===== src/rtl/meas_seq_mc.sv =====
// Multi-channel dual-slope conversion sequencer driving the analog front-end control bus.
// Latency: per channel, ref wait + T_RST + T_AZ + T_INT + deintegrate count + 1 result cycle.
// Backpressure: a pending result holds the sequencer in RESULT (integrator discharged) until result_ready_i.
//
// Ports:
//   clk_i, rst_i (sync, active-high)  start_i, abort_i, continuous_i, ch_mask_i, mode_cfg_i
//   comp_i, sat_hi_i, sat_lo_i, ref_ok_i  asynchronous analog status, double-flopped internally
//   afe_sel_o, range_sel_o, afe_reset_o, ref_sign_o, mode_sel_o, ch_sel_o, busy_o  front-end control
//   result_valid_o/result_ready_i handshake with result_o, result_sign_o, result_ch_o,
//   result_range_o, result_ovr_o
// Optional macro AUTORANGE_EN: per-channel autorange (up on overrange with silent retry,
// down after an underrange result). Without it the range is fixed at N_RANGE-1.
module meas_seq_mc #(
    parameter int NUM_CH    = 4,
    parameter int CNT_W     = 16,
    parameter int T_RST     = 16,
    parameter int T_AZ      = 256,
    parameter int T_INT     = 1000,
    parameter int N_RANGE   = 5,
    parameter int UNDER_DIV = 10,
    localparam int CH_W     = $clog2(NUM_CH)
) (
    input  logic                clk_i,
    input  logic                rst_i,
    input  logic                start_i,
    input  logic                abort_i,
    input  logic                continuous_i,
    input  logic [NUM_CH-1:0]   ch_mask_i,
    input  logic [3*NUM_CH-1:0] mode_cfg_i,
    input  logic                comp_i,
    input  logic                sat_hi_i,
    input  logic                sat_lo_i,
    input  logic                ref_ok_i,
    output logic [3:0]          afe_sel_o,
    output logic [4:0]          range_sel_o,
    output logic                afe_reset_o,
    output logic                ref_sign_o,
    output logic [2:0]          mode_sel_o,
    output logic [CH_W-1:0]     ch_sel_o,
    output logic                busy_o,
    output logic                result_valid_o,
    input  logic                result_ready_i,
    output logic [CNT_W-1:0]    result_o,
    output logic                result_sign_o,
    output logic [CH_W-1:0]     result_ch_o,
    output logic [4:0]          result_range_o,
    output logic                result_ovr_o
);

    localparam int TMAX  = (T_INT > T_AZ) ? ((T_INT > T_RST) ? T_INT : T_RST)
                                          : ((T_AZ > T_RST) ? T_AZ : T_RST);
    localparam int TMR_W = $clog2(TMAX + 1);
    localparam logic [4:0] RANGE_TOP = 5'(N_RANGE - 1);

    typedef enum logic [2:0] {
        S_IDLE, S_SELECT, S_WAIT_REF, S_DISCH, S_AZ, S_INT, S_DEINT, S_RESULT
    } state_t;

    state_t            state_q, state_d;
    logic [3:0]        sync1_q, sync1_d, sync2_q, sync2_d;
    logic [NUM_CH-1:0] mask_q, mask_d;
    logic [CH_W-1:0]   ch_q, ch_d;
    logic [2:0]        mode_q, mode_d;
    logic              first_q, first_d;
    logic [TMR_W-1:0]  timer_q, timer_d;
    logic [CNT_W-1:0]  count_q, count_d;
    logic              p_q, p_d;
    logic              ovr_q, ovr_d;
    logic              valid_q, valid_d;
    logic [CNT_W-1:0]  res_cnt_q, res_cnt_d;
    logic              res_sign_q, res_sign_d;
    logic [CH_W-1:0]   res_ch_q, res_ch_d;
    logic [4:0]        res_range_q, res_range_d;
    logic              res_ovr_q, res_ovr_d;

    // Synchronised analog status: [0] comp, [1] sat_hi, [2] sat_lo, [3] ref_ok
    logic comp_s, sat_hi_s, sat_lo_s, ref_ok_s;
    assign comp_s   = sync2_q[0];
    assign sat_hi_s = sync2_q[1];
    assign sat_lo_s = sync2_q[2];
    assign ref_ok_s = sync2_q[3];

    logic [4:0] cur_range;
`ifdef AUTORANGE_EN
    localparam int UNDER_TH = T_INT / UNDER_DIV;
    logic [4:0] range_q [NUM_CH];
    logic [4:0] range_d [NUM_CH];
    assign cur_range = range_q[ch_q];
`else
    assign cur_range = RANGE_TOP;
`endif

    // Channel search over the latched mask
    logic [CH_W-1:0] lowest, next_above;
    logic            found_above;
    always_comb begin
        lowest      = '0;
        next_above  = '0;
        found_above = 1'b0;
        // Descending walk: the last hit is the lowest qualifying channel
        for (int k = NUM_CH - 1; k >= 0; k--) begin
            if (mask_q[k]) begin
                lowest = CH_W'(k);
                if (k > int'(ch_q)) begin
                    next_above  = CH_W'(k);
                    found_above = 1'b1;
                end
            end
        end
    end

    logic            go;
    logic [CH_W-1:0] sel;
    logic [2:0]      mode_pick;
    logic            done, ovr_fin, retry;

    always_comb begin
        sync1_d     = {ref_ok_i, sat_lo_i, sat_hi_i, comp_i};
        sync2_d     = sync1_q;
        state_d     = state_q;
        mask_d      = mask_q;
        ch_d        = ch_q;
        mode_d      = mode_q;
        first_d     = first_q;
        timer_d     = timer_q;
        count_d     = count_q;
        p_d         = p_q;
        ovr_d       = ovr_q;
        valid_d     = valid_q;
        res_cnt_d   = res_cnt_q;
        res_sign_d  = res_sign_q;
        res_ch_d    = res_ch_q;
        res_range_d = res_range_q;
        res_ovr_d   = res_ovr_q;
        go          = 1'b0;
        sel         = lowest;
        mode_pick   = 3'd0;
        done        = 1'b0;
        ovr_fin     = ovr_q;
        retry       = 1'b0;
`ifdef AUTORANGE_EN
        range_d     = range_q;
`endif

        case (state_q)
            S_IDLE: begin
                if (start_i && (|ch_mask_i)) begin
                    mask_d  = ch_mask_i;
                    first_d = 1'b1;
                    state_d = S_SELECT;
                end
            end
            S_SELECT: begin
                first_d = 1'b0;
                if (first_q) begin
                    go = 1'b1;
                end else if (found_above) begin
                    go  = 1'b1;
                    sel = next_above;
                end else if (continuous_i) begin
                    go = 1'b1;
                end
                for (int k = 0; k < NUM_CH; k++) begin
                    if (CH_W'(k) == sel) mode_pick = mode_cfg_i[3*k +: 3];
                end
                if (go) begin
                    ch_d    = sel;
                    mode_d  = mode_pick;
                    state_d = S_WAIT_REF;
                end else begin
                    state_d = S_IDLE;
                end
            end
            S_WAIT_REF: begin
                if (ref_ok_s) begin
                    state_d = S_DISCH;
                    timer_d = '0;
                    ovr_d   = 1'b0;
                end
            end
            S_DISCH: begin
                if (timer_q == TMR_W'(T_RST - 1)) begin
                    state_d = S_AZ;
                    timer_d = '0;
                end else begin
                    timer_d = timer_q + 1'b1;
                end
            end
            S_AZ: begin
                if (timer_q == TMR_W'(T_AZ - 1)) begin
                    state_d = S_INT;
                    timer_d = '0;
                end else begin
                    timer_d = timer_q + 1'b1;
                end
            end
            S_INT: begin
                if (sat_hi_s || sat_lo_s) ovr_d = 1'b1;
                if (timer_q == TMR_W'(T_INT - 1)) begin
                    // Polarity of the integrated charge decides the reference sign
                    state_d = S_DEINT;
                    p_d     = comp_s;
                    count_d = '0;
                end else begin
                    timer_d = timer_q + 1'b1;
                end
            end
            S_DEINT: begin
                if (comp_s != p_q) begin
                    done = 1'b1;
                end else if (count_q == CNT_W'(2 * T_INT)) begin
                    done    = 1'b1;
                    ovr_fin = 1'b1;
                end else begin
                    count_d = count_q + 1'b1;
                end
`ifdef AUTORANGE_EN
                if (done && ovr_fin && (cur_range < RANGE_TOP)) begin
                    // Overrange on a sensitive range: step up and reconvert silently
                    retry          = 1'b1;
                    range_d[ch_q]  = cur_range + 5'd1;
                    state_d        = S_DISCH;
                    timer_d        = '0;
                    ovr_d          = 1'b0;
                end
`endif
                if (done && !retry) begin
                    res_cnt_d   = count_q;
                    res_sign_d  = !p_q;
                    res_ch_d    = ch_q;
                    res_range_d = cur_range;
                    res_ovr_d   = ovr_fin;
                    ovr_d       = ovr_fin;
                    valid_d     = 1'b1;
                    state_d     = S_RESULT;
                end
            end
            S_RESULT: begin
                if (valid_q && result_ready_i) begin
                    valid_d = 1'b0;
                    state_d = S_SELECT;
`ifdef AUTORANGE_EN
                    // Underrange: use a more sensitive range on this channel's next conversion
                    if (!res_ovr_q && (res_cnt_q < CNT_W'(UNDER_TH)) &&
                        (range_q[res_ch_q] != 5'd0)) begin
                        range_d[res_ch_q] = range_q[res_ch_q] - 5'd1;
                    end
`endif
                end
            end
            default: state_d = S_IDLE;
        endcase

        if (abort_i) begin
            state_d = S_IDLE;
            valid_d = 1'b0;
        end
    end

    always_ff @(posedge clk_i) begin
        if (rst_i) begin
            state_q     <= S_IDLE;
            sync1_q     <= '0;
            sync2_q     <= '0;
            mask_q      <= '0;
            ch_q        <= '0;
            mode_q      <= '0;
            first_q     <= 1'b0;
            timer_q     <= '0;
            count_q     <= '0;
            p_q         <= 1'b0;
            ovr_q       <= 1'b0;
            valid_q     <= 1'b0;
            res_cnt_q   <= '0;
            res_sign_q  <= 1'b0;
            res_ch_q    <= '0;
            res_range_q <= '0;
            res_ovr_q   <= 1'b0;
`ifdef AUTORANGE_EN
            for (int k = 0; k < NUM_CH; k++) range_q[k] <= RANGE_TOP;
`endif
        end else begin
            state_q     <= state_d;
            sync1_q     <= sync1_d;
            sync2_q     <= sync2_d;
            mask_q      <= mask_d;
            ch_q        <= ch_d;
            mode_q      <= mode_d;
            first_q     <= first_d;
            timer_q     <= timer_d;
            count_q     <= count_d;
            p_q         <= p_d;
            ovr_q       <= ovr_d;
            valid_q     <= valid_d;
            res_cnt_q   <= res_cnt_d;
            res_sign_q  <= res_sign_d;
            res_ch_q    <= res_ch_d;
            res_range_q <= res_range_d;
            res_ovr_q   <= res_ovr_d;
`ifdef AUTORANGE_EN
            range_q     <= range_d;
`endif
        end
    end

    always_comb begin
        afe_sel_o = 4'b0000;
        case (state_q)
            S_AZ:    afe_sel_o = 4'b0001;
            S_INT:   afe_sel_o = 4'b0010;
            S_DEINT: afe_sel_o = p_q ? 4'b1000 : 4'b0100;
            default: afe_sel_o = 4'b0000;
        endcase
    end

    // Integrator is held discharged whenever it is not actively in use
    assign afe_reset_o    = !((state_q == S_AZ) || (state_q == S_INT) || (state_q == S_DEINT));
    assign ref_sign_o     = (state_q == S_DEINT) && p_q;
    assign range_sel_o    = cur_range;
    assign mode_sel_o     = mode_q;
    assign ch_sel_o       = ch_q;
    assign busy_o         = (state_q != S_IDLE);
    assign result_valid_o = valid_q;
    assign result_o       = res_cnt_q;
    assign result_sign_o  = res_sign_q;
    assign result_ch_o    = res_ch_q;
    assign result_range_o = res_range_q;
    assign result_ovr_o   = res_ovr_q;

endmodule


===== config.mk =====
export PLATFORM = asap7
export DESIGN_NAME = meas_seq_mc
export DESIGN_NICKNAME = d
export VERILOG_FILES = /design/src/rtl/meas_seq_mc.sv
export SDC_FILE = /design/constraint.sdc
export NUM_CORES = 1
export LEC_CHECK = 0
export ABC_AREA = 1
export BUFFER_PORTS_ARGS = -buffer_cell BUFx2_ASAP7_75t_R
export CORE_MARGIN = 2
export CORE_UTILIZATION = 58
export CORNER = WC
export DETAILED_ROUTE_END_ITERATION = 10
export PLACE_DENSITY = 0.84
export SLEW_MARGIN = 20
export SYNTH_ARGS = -nofsm -noshare
export SYNTH_HDL_FRONTEND = slang
export SYNTH_SLANG_ARGS = --single-unit

===== constraint.sdc =====
# times in ps, capacitances in fF
create_clock -name clk_i -period 450 [get_ports clk_i]
set_input_delay 67.5 -clock clk_i [delete_from_list [all_inputs] [get_ports clk_i]]
set_output_delay 67.5 -clock clk_i [all_outputs]
set_load 1 [all_outputs]

==> results of run 1 <==
## metrics by stage
stage / util / setup TNS [ps]
detailed placement: 0.652 / 0
global placement: 0.652 / 0
floorplan: - / 0
global route: 0.688 / -7.04
finish: 0.688 / 0
CTS: 0.673 / 0
## routing by layer
metal,vias up,track usage,share of wire
M1,1851,-,-
M2,2388,0.150,0.37
M3,252,0.142,0.48
M4,56,0.0184,0.090
M5,0,0.0301,0.052
M6,0,0,0
M7,-,0,0
## worst min-delay path by stage
stage,depth (start not counted),end,from
global placement,1,sync2_q[1],sync1_q[1]
detailed placement,1,sync2_q[2],sync1_q[2]
global route,2,mask_q[3],ch_mask_i[3]
finish,4,state_q[2],abort_i
CTS,4,state_q[2],abort_i
floorplan,1,sync2_q[0],sync1_q[0]
## placed cells by master (no fill, tap or decap)
cell and n:
NAND2x1 43, INVx4 1, AND2x2 18, NOR2x1 51, BUFx2 100, BUFx10 1, AOI21x1 43, TIELOx1 8
OAI21x1 27, BUFx4f 3, AOI211x1 2, TIEHIx1 1, AND3x2 2, XOR2x2 4, DFFHQNx1 70, BUFx6f 6
NAND3x1 13, OR3x1 3, XNOR2x2 2, DFFHQNx2 1, OA211x2 5, NAND3x2 2, NAND2x2 8, NOR3x1 8
INVx3 7, INVx2 7, OA21x2 51, AO21x1 24, INVx5 4, NOR2x2 8, BUFx3 8, XOR2x1 1
AND2x4 4, AND3x1 15, INVx1 77, NOR3x2 1, AND4x1 1
## cell families (layout without fill, tap and decap cells)
group / after synthesis / in the layout / synth area share
other: 2 / 9 / 0.00136
AND/OR/NAND/NOR: 177 / 177 / 0.288
AO/OA/AOI/OAI: 152 / 152 / 0.255
XOR/XNOR: 7 / 7 / 0.0176
buffers and inverters: 126 / 214 / 0.118
flip-flops: 71 / 71 / 0.321
## final cells by class
class | instances | area (um2)
Multi-Input combinational cell | 336 | 36.4
Inverter | 92 | 4.46
Clock inverter | 4 | 0.321
Sequential cell | 71 | 20.7
Clock buffer | 12 | 1.09
Tie cell | 9 | 0.394
Fill cell | 509 | 33.6
Timing Repair Buffer | 106 | 8.33
Tap cell | 76 | 2.22
## worst reg2reg max path: cells and delay by family (launching register included)
family	cells	stage delay [ps]
DFF	1	125
and+or+nand+nor	3	112
buffers and inverters	2	94
AOI/OAI and AO/OA	3	81
## state kept, by name, summed over array words and instances (netlist names)
| signal | cells |
|---|---|
| result_ch_o | 2 |
| sync2_q | 4 |
| p_q | 1 |
| sync1_q | 4 |
| first_q | 1 |
| result_range_o | 1 |
| timer_q | 10 |
| result_o | 16 |
| result_valid_o | 1 |
| mask_q | 4 |
| state_q | 3 |
| mode_sel_o | 3 |
| ovr_q | 1 |
| ch_sel_o | 2 |
| count_q | 16 |
| result_sign_o | 1 |
| result_ovr_o | 1 |
## where the power goes
group | internal, uW | switching, uW | total (uW)
clock | 32.8 | 53.1 | 85.9
sequential | 150 | 3.64 | 154
combinational | 24.0 | 32.7 | 57.5
total | 207 | 89.4 | 297
## timing repair
action	CTS	global route
setup buffers	5	14
hold buffers	5	0
gates resized for setup	3	11
endpoints found under the hold margin	5	0
endpoints found under the setup margin	3	46
pin swaps	1	4
==> impl_metrics.tcl, run 1 <==
set metrics [dict create \
    finalPower_uw 297 \
    pre_cts_ws_ps 13.6 \
    yosysMostFrequentCell "INVx1" \
    required_ps 525 \
    start_util 0.600 \
    cts_root_buffer "BUFx2" \
    worstPathCellList "BUFx3, OR3x1, AOI21x1, BUFx3, NOR3x1, NAND2x1, OAI21x1, AOI21x1" \
    htreeDepth 3 \
    rsz0062_at_grt "yes" \
    endpoint "state_q[1]" \
    wl_m3_um 600 \
    hp-class "in2reg" \
    crit_path_start_kind "flip-flop" \
    cp.depth 8 \
    crit_family "flip-flops" \
    timing.rr.start "state_q[0]" \
    gr-usage-all-layers 0.0701 \
    placedCellCount 666 \
    drt_iter0_drc 57 \
    vias 4547 \
    crit_path_start "state_q[0]" \
    crit_fanout 4 \
    clk_latency_ps 99 \
    r2r-end "state_q[1]" \
    cp.buffers_inverters 2 \
    finalSetupViolCount 0 \
    worst_slack_ps 14.3 \
    cellLeakagePower_uw 1.00 \
    grt_max_degree 22 \
    num_rows 38 \
    drc 0 \
    drv_slew 0 \
    placed_area_um2 70.1 \
    m4_length_um 111 \
    gp_routability_congestion 0.563 \
    viasPerCell 6.44 \
    ys_types 36 \
    io_pins 69 \
    peakVddDrop_uv 2210 \
    n_antenna_cell 0 \
    hold_viol 0 \
    instances_no_fill 706 \
    ys_async_sr_fraction 0 \
    cap_violations 0 \
    wl_m2_um 461 \
    io_buffers 59 \
    ys.warnings.count 1 \
    path_class "reg2reg" \
    max_stage_delay_ps 125 \
    crit_arrival_ps 510 \
    drtAntennaViolNets 0 \
    synth_commonest_cells "INVx1, DFFHQNx1, NOR2x1, OA21x2" \
    tightest_slew_ps 192 \
    netlist_instances 535 \
    fin_crit_sh 0.968 \
    max_freq_mhz 2300 \
    cts_sinks 71 \
    die_x_um 14.5 \
    die_h_um 14.5 \
    reg2regPathDepth 8 \
    yosysSeqAreaShare 0.321 \
    cts_buffers 9 \
    clock_skew_ps 9.63 \
    drt_pass1_iterations 4 \
    cp-end-kind "flip-flop" \
    dp_hpwl_um 968 \
    outcome "finished, final reports clean" \
    overflow 0 \
    cts_tree "done" \
    clockBufferDepth 2 \
    clkTransAtPathRegs_ps 57 \
    yosysTopAreaCellShare 0.321 \
    synth_area_leaders "DFFHQNx1, OA21x2, AOI21x1" \
    reg2reg_setup_slack_ps 14 \
    holdWs_ps 9.91 \
    die_area_um2 211 \
    coreArea_um2 107 \
    min_period_ps 436 \
    ys_ff_latch 71 \
    final_area_um2 73.9 \
    cp_slowest_cell "DFFHQNx1" \
    yosysTopAreaCell "DFFHQNx1" \
    area_growth_syn_to_layout_pct 14.7 \
    nets 651 \
    p_per_area_mw_per_mm2 4020 \
    grt_first_pass_wirelength_um 1970 \
    relSlewSlack 0.400 \
    wl_um 1240 \
    netlist_area_um2 64.4 \
    wire_per_inst_um 1.75 \
    layout-drive-gt1-share 0.386 \
    grt_pass1_vias 4228 \
    synth_flop_cell "DFFHQNx1" \
    avgSynthCellArea_um2 0.120 \
]
(Power assumes the default switching activity.)
==> inputs of run 2 (changes only) <==
Settings changed: CELL_PAD_IN_SITES_DETAIL_PLACEMENT set to 2, CELL_PAD_IN_SITES_GLOBAL_PLACEMENT set to 2, CORE_UTILIZATION 58 to 37, PLACE_DENSITY 0.84 to 0.83.
==> run 2 against run 1 <==
  * Design area increased by 2.1%
  * Clock power is 43% higher
  * Register-to-register slack better by 3 ps
  * Non-clock buffer count grew 6
  * Sequential cell count is the same
  * Power rose by 12%
  * First-iteration DRC count up 65%
  * Setup slack better by 3.3 ps
  * Critical path type unchanged
  * Largest power group unchanged
==> impl_metrics.tcl, run 2 (same netlist as run 1, synthesis figures left out) <==
set metrics [dict create \
    outcome "finished, final reports clean" \
    switching_power_uw 89.8 \
    fin_crit_sh 0.961 \
    final_cell_mix "BUFx2, INVx1, DFFHQNx1, NOR2x1, OA21x2" \
    clockPowerShare 0.368 \
    cts_buffers 9 \
    num_rows 48 \
    wire_per_inst_um 2.06 \
    die_x_um 17.2 \
    cp-end-kind "flip-flop" \
    clk_latency_ps 94 \
    layout_commonest_cell "BUFx2" \
    crit_fanout 11 \
    r2r-end "timer_q[3]" \
    drv_slew 0 \
    internal_power_uw 243 \
    cts_root_buffer "BUFx4" \
    finalSetupViolCount 0 \
    min_period_ps 432 \
    gp_routability_congestion 0.561 \
    layout-drive-gt1-share 0.389 \
    clkTransAtPathRegs_ps 35 \
    viasPerCell 6.19 \
    grt_pass1_vias 4805 \
    wl_um 1510 \
    gr-usage-all-layers 0.0630 \
    crit_arrival_ps 505 \
    drt_iter0_drc 94 \
    nets 657 \
    peakVddDrop_uv 1470 \
    endpoint "timer_q[3]" \
    cellLeakagePower_uw 1.03 \
    rsz0062_at_grt "no" \
    drtAntennaViolNets 0 \
    die_area_um2 296 \
    p_per_area_mw_per_mm2 4430 \
    start_util 0.379 \
    cts_sinks 71 \
    cap_violations 0 \
    hp-class "in2reg" \
    relSlewSlack 0.477 \
    io_pins 69 \
    io_buffers 59 \
    max_freq_mhz 2310 \
    path_class "reg2reg" \
    power.share.sequential 0.463 \
    timing.rr.start "state_q[2]" \
    drt_pass1_iterations 2 \
    crit_path_start_kind "flip-flop" \
    overflow 0 \
    die_h_um 17.2 \
    reg2regPathDepth 9 \
    hold_viol 0 \
    n_antenna_cell 0 \
    swShare 0.269 \
    required_ps 523 \
    placed_area_um2 71.7 \
    coreArea_um2 170 \
    reg2reg_setup_slack_ps 18 \
    grt_first_pass_wirelength_um 2410 \
    pwr-share-comb 0.170 \
    vias 4527 \
    clockBufferDepth 2 \
    grt_max_degree 32 \
    clock_skew_ps 6.61 \
    tightest_slew_ps 167 \
    area_growth_syn_to_layout_pct 17.1 \
    dp_hpwl_um 1170 \
    drc 0 \
    finalPower_uw 334 \
    holdWs_ps 11.6 \
    final_area_um2 75.5 \
    htreeDepth 3 \
    cts_tree "done" \
    crit_path_start "state_q[2]" \
]
-- run 2: cell types whose count changed in the layout (fill, tap and decap cells not counted), sizes merged --
cell	delta
BUF	+9
INV	-4
-- run 2: metrics by stage --
stage	cells	util	setup TNS (ps)	setup WS, ps
global placement	698	0.422	0	13.5
global route	731	0.444	0	0.828
CTS	718	0.437	-2.74	-2.74
floorplan	542	-	0	36.7
detailed placement	698	0.422	0	5.95
finish	731	0.444	0	17.6
-- run 2: how the worst min path moves through the flow --
stage / from / to / cells past startpoint
floorplan: sync1_q[0] / sync2_q[0] / 1
global placement: sync1_q[3] / sync2_q[3] / 1
detailed placement: sync1_q[2] / sync2_q[2] / 1
CTS: ref_ok_i / sync1_q[3] / 2
global route: ch_mask_i[2] / mask_q[2] / 2
finish: ch_mask_i[2] / mask_q[2] / 2
-- run 2: power groups by stage --
| stage | Clock, uW | Combinational (uW) | Sequential (uW) |
|---|---|---|---|
| global route | 129 | 59.9 | 155 |
| detailed placement | 0 | 54.7 | 160 |
| floorplan | 0 | 45.7 | 160 |
| finish | 123 | 56.7 | 155 |
| CTS | 124 | 55.8 | 154 |
| global placement | 0 | 53.4 | 160 |
-- run 2: worst max-delay path, cell delays in order, from the launching register on --
cell	delay [ps]
DFFHQNx2	111
BUFx6f	41
INVx3	19
NAND2x2	21
NOR2x2	36
AOI21x1	27
BUFx6f	40
AO21x1	44
INVx1	23
AND3x2	43
-- run 2: cell type report --
class	count	area [um2]
inverters	92	4.43
multi-input cells	336	36.1
flip-flops and latches	71	20.7
clock buffers	15	2.11
repair buffers	112	8.85
fillers	1136	94.6
tie cells	9	0.394
well taps	96	2.80
-- run 2: timing repair --
item	in CTS	in global routing
resized for setup	2	6
pin swaps	0	2
setup buffers	2	12
setup endpoints to repair	2	25
endpoints found under the hold margin	3	1
hold buffers	3	1
-- run 2: metal layers --
metal	part of all wire	vias to the layer above	GRT usage	routed length (um)
M4	0.062	56	0.0216	93
M6	0	0	0	0
M5	0.033	0	0.0212	49
M3	0.53	133	0.140	804
M1	-	1864	-	-
M2	0.37	2474	0.121	557
M7	0	-	0	0
==> inputs of run 3 (changes only) <==
--- a/constraint.sdc
+++ b/constraint.sdc
@@ -3,3 +3,3 @@
 set_input_delay 67.5 -clock clk_i [delete_from_list [all_inputs] [get_ports clk_i]]
 set_output_delay 67.5 -clock clk_i [all_outputs]
-set_load 1 [all_outputs]
+set_load 10 [all_outputs]
==> run 3 against run 2 <==
  * Sequential power about the same
  * Non-clock buffer count increased by 3
  * Power increased by 11%
  * Clock power increased by 20%
  * Critical path depth increased by 1
  * Global-route usage decreased by 0.23 points
  * Sequential cell count unchanged
  * Clock skew decreased by 0.24 ps
  * Wire length decreased by 1.4%
  * Sequential share of layout area decreased by 0.51 points
  * Critical path type unchanged
  * Critical endpoint is now timer_q[4]
==> impl_metrics.tcl, run 3 (same netlist as run 1, synthesis figures left out) <==
set metrics [dict create \
    crit_path_start_kind "flip-flop" \
    io_buffers 59 \
    grt_max_degree 32 \
    clock_skew_ps 6.37 \
    peakVddDrop_uv 2150 \
    drt_iter0_drc 34 \
    final_area_um2 76.8 \
    p_per_area_mw_per_mm2 4820 \
    crit_fanout 8 \
    wire_per_inst_um 2.02 \
    top_layer "M5" \
    grt_pass1_vias 4692 \
    hp-class "in2reg" \
    wl_m2_um 545 \
    rsz0062_at_grt "yes" \
    layout_commonest_cell "BUFx2" \
    fin_crit_sh 0.986 \
    wl_m3_um 798 \
    gp_routability_congestion 0.550 \
    cap_violations 0 \
    start_util 0.379 \
    drv_slew 0 \
    max_freq_mhz 2250 \
    m4_length_um 87 \
    final_core_util 0.452 \
    htreeDepth 3 \
    clk_latency_ps 95 \
    placedCellCount 694 \
    io_pins 69 \
    overflow 0 \
    drc 0 \
    dp_hpwl_um 1120 \
    cp-end-kind "flip-flop" \
    min_period_ps 444 \
    area_growth_syn_to_layout_pct 19.2 \
    gr-usage-all-layers 0.0607 \
    cts_buffers 9 \
    relSlewSlack 0.631 \
    required_ps 523 \
    finalSetupViolCount 0 \
    regArea_um2 20.7 \
    tightest_slew_ps 118 \
    final_cell_mix "BUFx2, INVx1, DFFHQNx1, OA21x2, NOR2x1" \
    die_area_um2 296 \
    nets 660 \
    cellLeakagePower_uw 1.07 \
    path_class "reg2reg" \
    placed_area_um2 71.4 \
    instances_no_fill 735 \
    layout-drive-gt1-share 0.396 \
    outcome "finished, final reports clean" \
    worstPathCellList "BUFx6f, INVx5, NOR2x2, NAND3x1, NAND2x1, AOI21x1, BUFx3, NAND2x2, XOR2x1, NOR3x2" \
    cts_root_buffer "BUFx4" \
    vias 4495 \
    viasPerCell 6.12 \
    fillers 1128 \
    cp.buffers_inverters 3 \
    num_rows 48 \
    clkTransAtPathRegs_ps 38 \
    cts_tree "done" \
    hold_viol 0 \
    grt_first_pass_wirelength_um 2340 \
    die_h_um 17.2 \
    wl_um 1480 \
    crit_arrival_ps 516 \
    crit_family "simple AND/OR/NAND/NOR gates" \
    cts_sinks 71 \
    cp_slowest_cell "DFFHQNx2" \
    coreArea_um2 170 \
    finalPower_uw 370 \
    multi_input_area_um2 36.3 \
    drtAntennaViolNets 0 \
    drt_pass1_iterations 3 \
    die_x_um 17.2 \
    max_stage_delay_ps 106 \
    clockBufferDepth 2 \
    n_antenna_cell 0 \
]
## run 3: cell types whose count changed in the layout (fill, tap and decap cells not counted), sizes merged
cell	change
INV	+3
BUF	+1
## run 3: worst paths after layout
| path | from | endpoint | slack [ps] | depth (start not counted) |
|---|---|---|---|---|
| min | ch_mask_i[2] | mask_q[2] | 8 | 2 |
| max | state_q[0] | timer_q[4] | 6 | 10 |
| min reg2reg | sync1_q[0] | sync2_q[0] | 69 | 1 |
| max reg2reg | state_q[0] | timer_q[4] | 6 | 10 |
## run 3: power breakdown
part           leakage [uW]  switching (uW)  internal [uW]
Combinational         0.831            42.9           24.8
Sequential            0.183            3.16            151
Clock                0.0530            57.0           90.4
Total                  1.07             103            266
## run 3: metal layers
metal / up-vias / track usage
M1: 1870 / -
M5: 0 / 0.0181
M6: 0 / 0
M7: - / 0
M2: 2459 / 0.113
M3: 109 / 0.136
M4: 57 / 0.0258
## run 3: worst reg2reg max path, stage delays in order (launching register included)
cell	delay, ps
DFFHQNx2	106
BUFx6f	39
INVx5	22
NOR2x2	25
NAND3x1	37
NAND2x1	27
AOI21x1	31
BUFx3	49
NAND2x2	22
XOR2x1	46
NOR3x2	18
## run 3: per-stage QoR
stage | hold slack, ps | setup slack [ps] | setup TNS (ps)
after floorplan | 71.7 | 5.33 | 0
after global placement | 71.9 | 13.8 | 0
after detailed placement | 73.3 | 5.70 | 0
after CTS | 4.28 | 6.94 | 0
after global routing | 0.234 | -9.79 | -49.2
final | 7.93 | 6.43 | 0
## run 3: area by class of cell
class                      count  share of cell area
multi-input combinational    336               0.473
sequential                    71               0.270
timing repair buffer         115               0.123
inverter                      92              0.0585
tap                           96              0.0364
clock buffer                  13              0.0317
tie                            9             0.00512
clock inverter                 3             0.00342
## run 3: timing repair
item | 4_1_cts | 5_1_grt
setup endpoints to repair | 6 | 46
hold buffers | 4 | 0
setup buffers | 11 | 11
resized for setup | 14 | 10
endpoints found under the hold margin | 4 | 0
pin swaps | 2 | 5
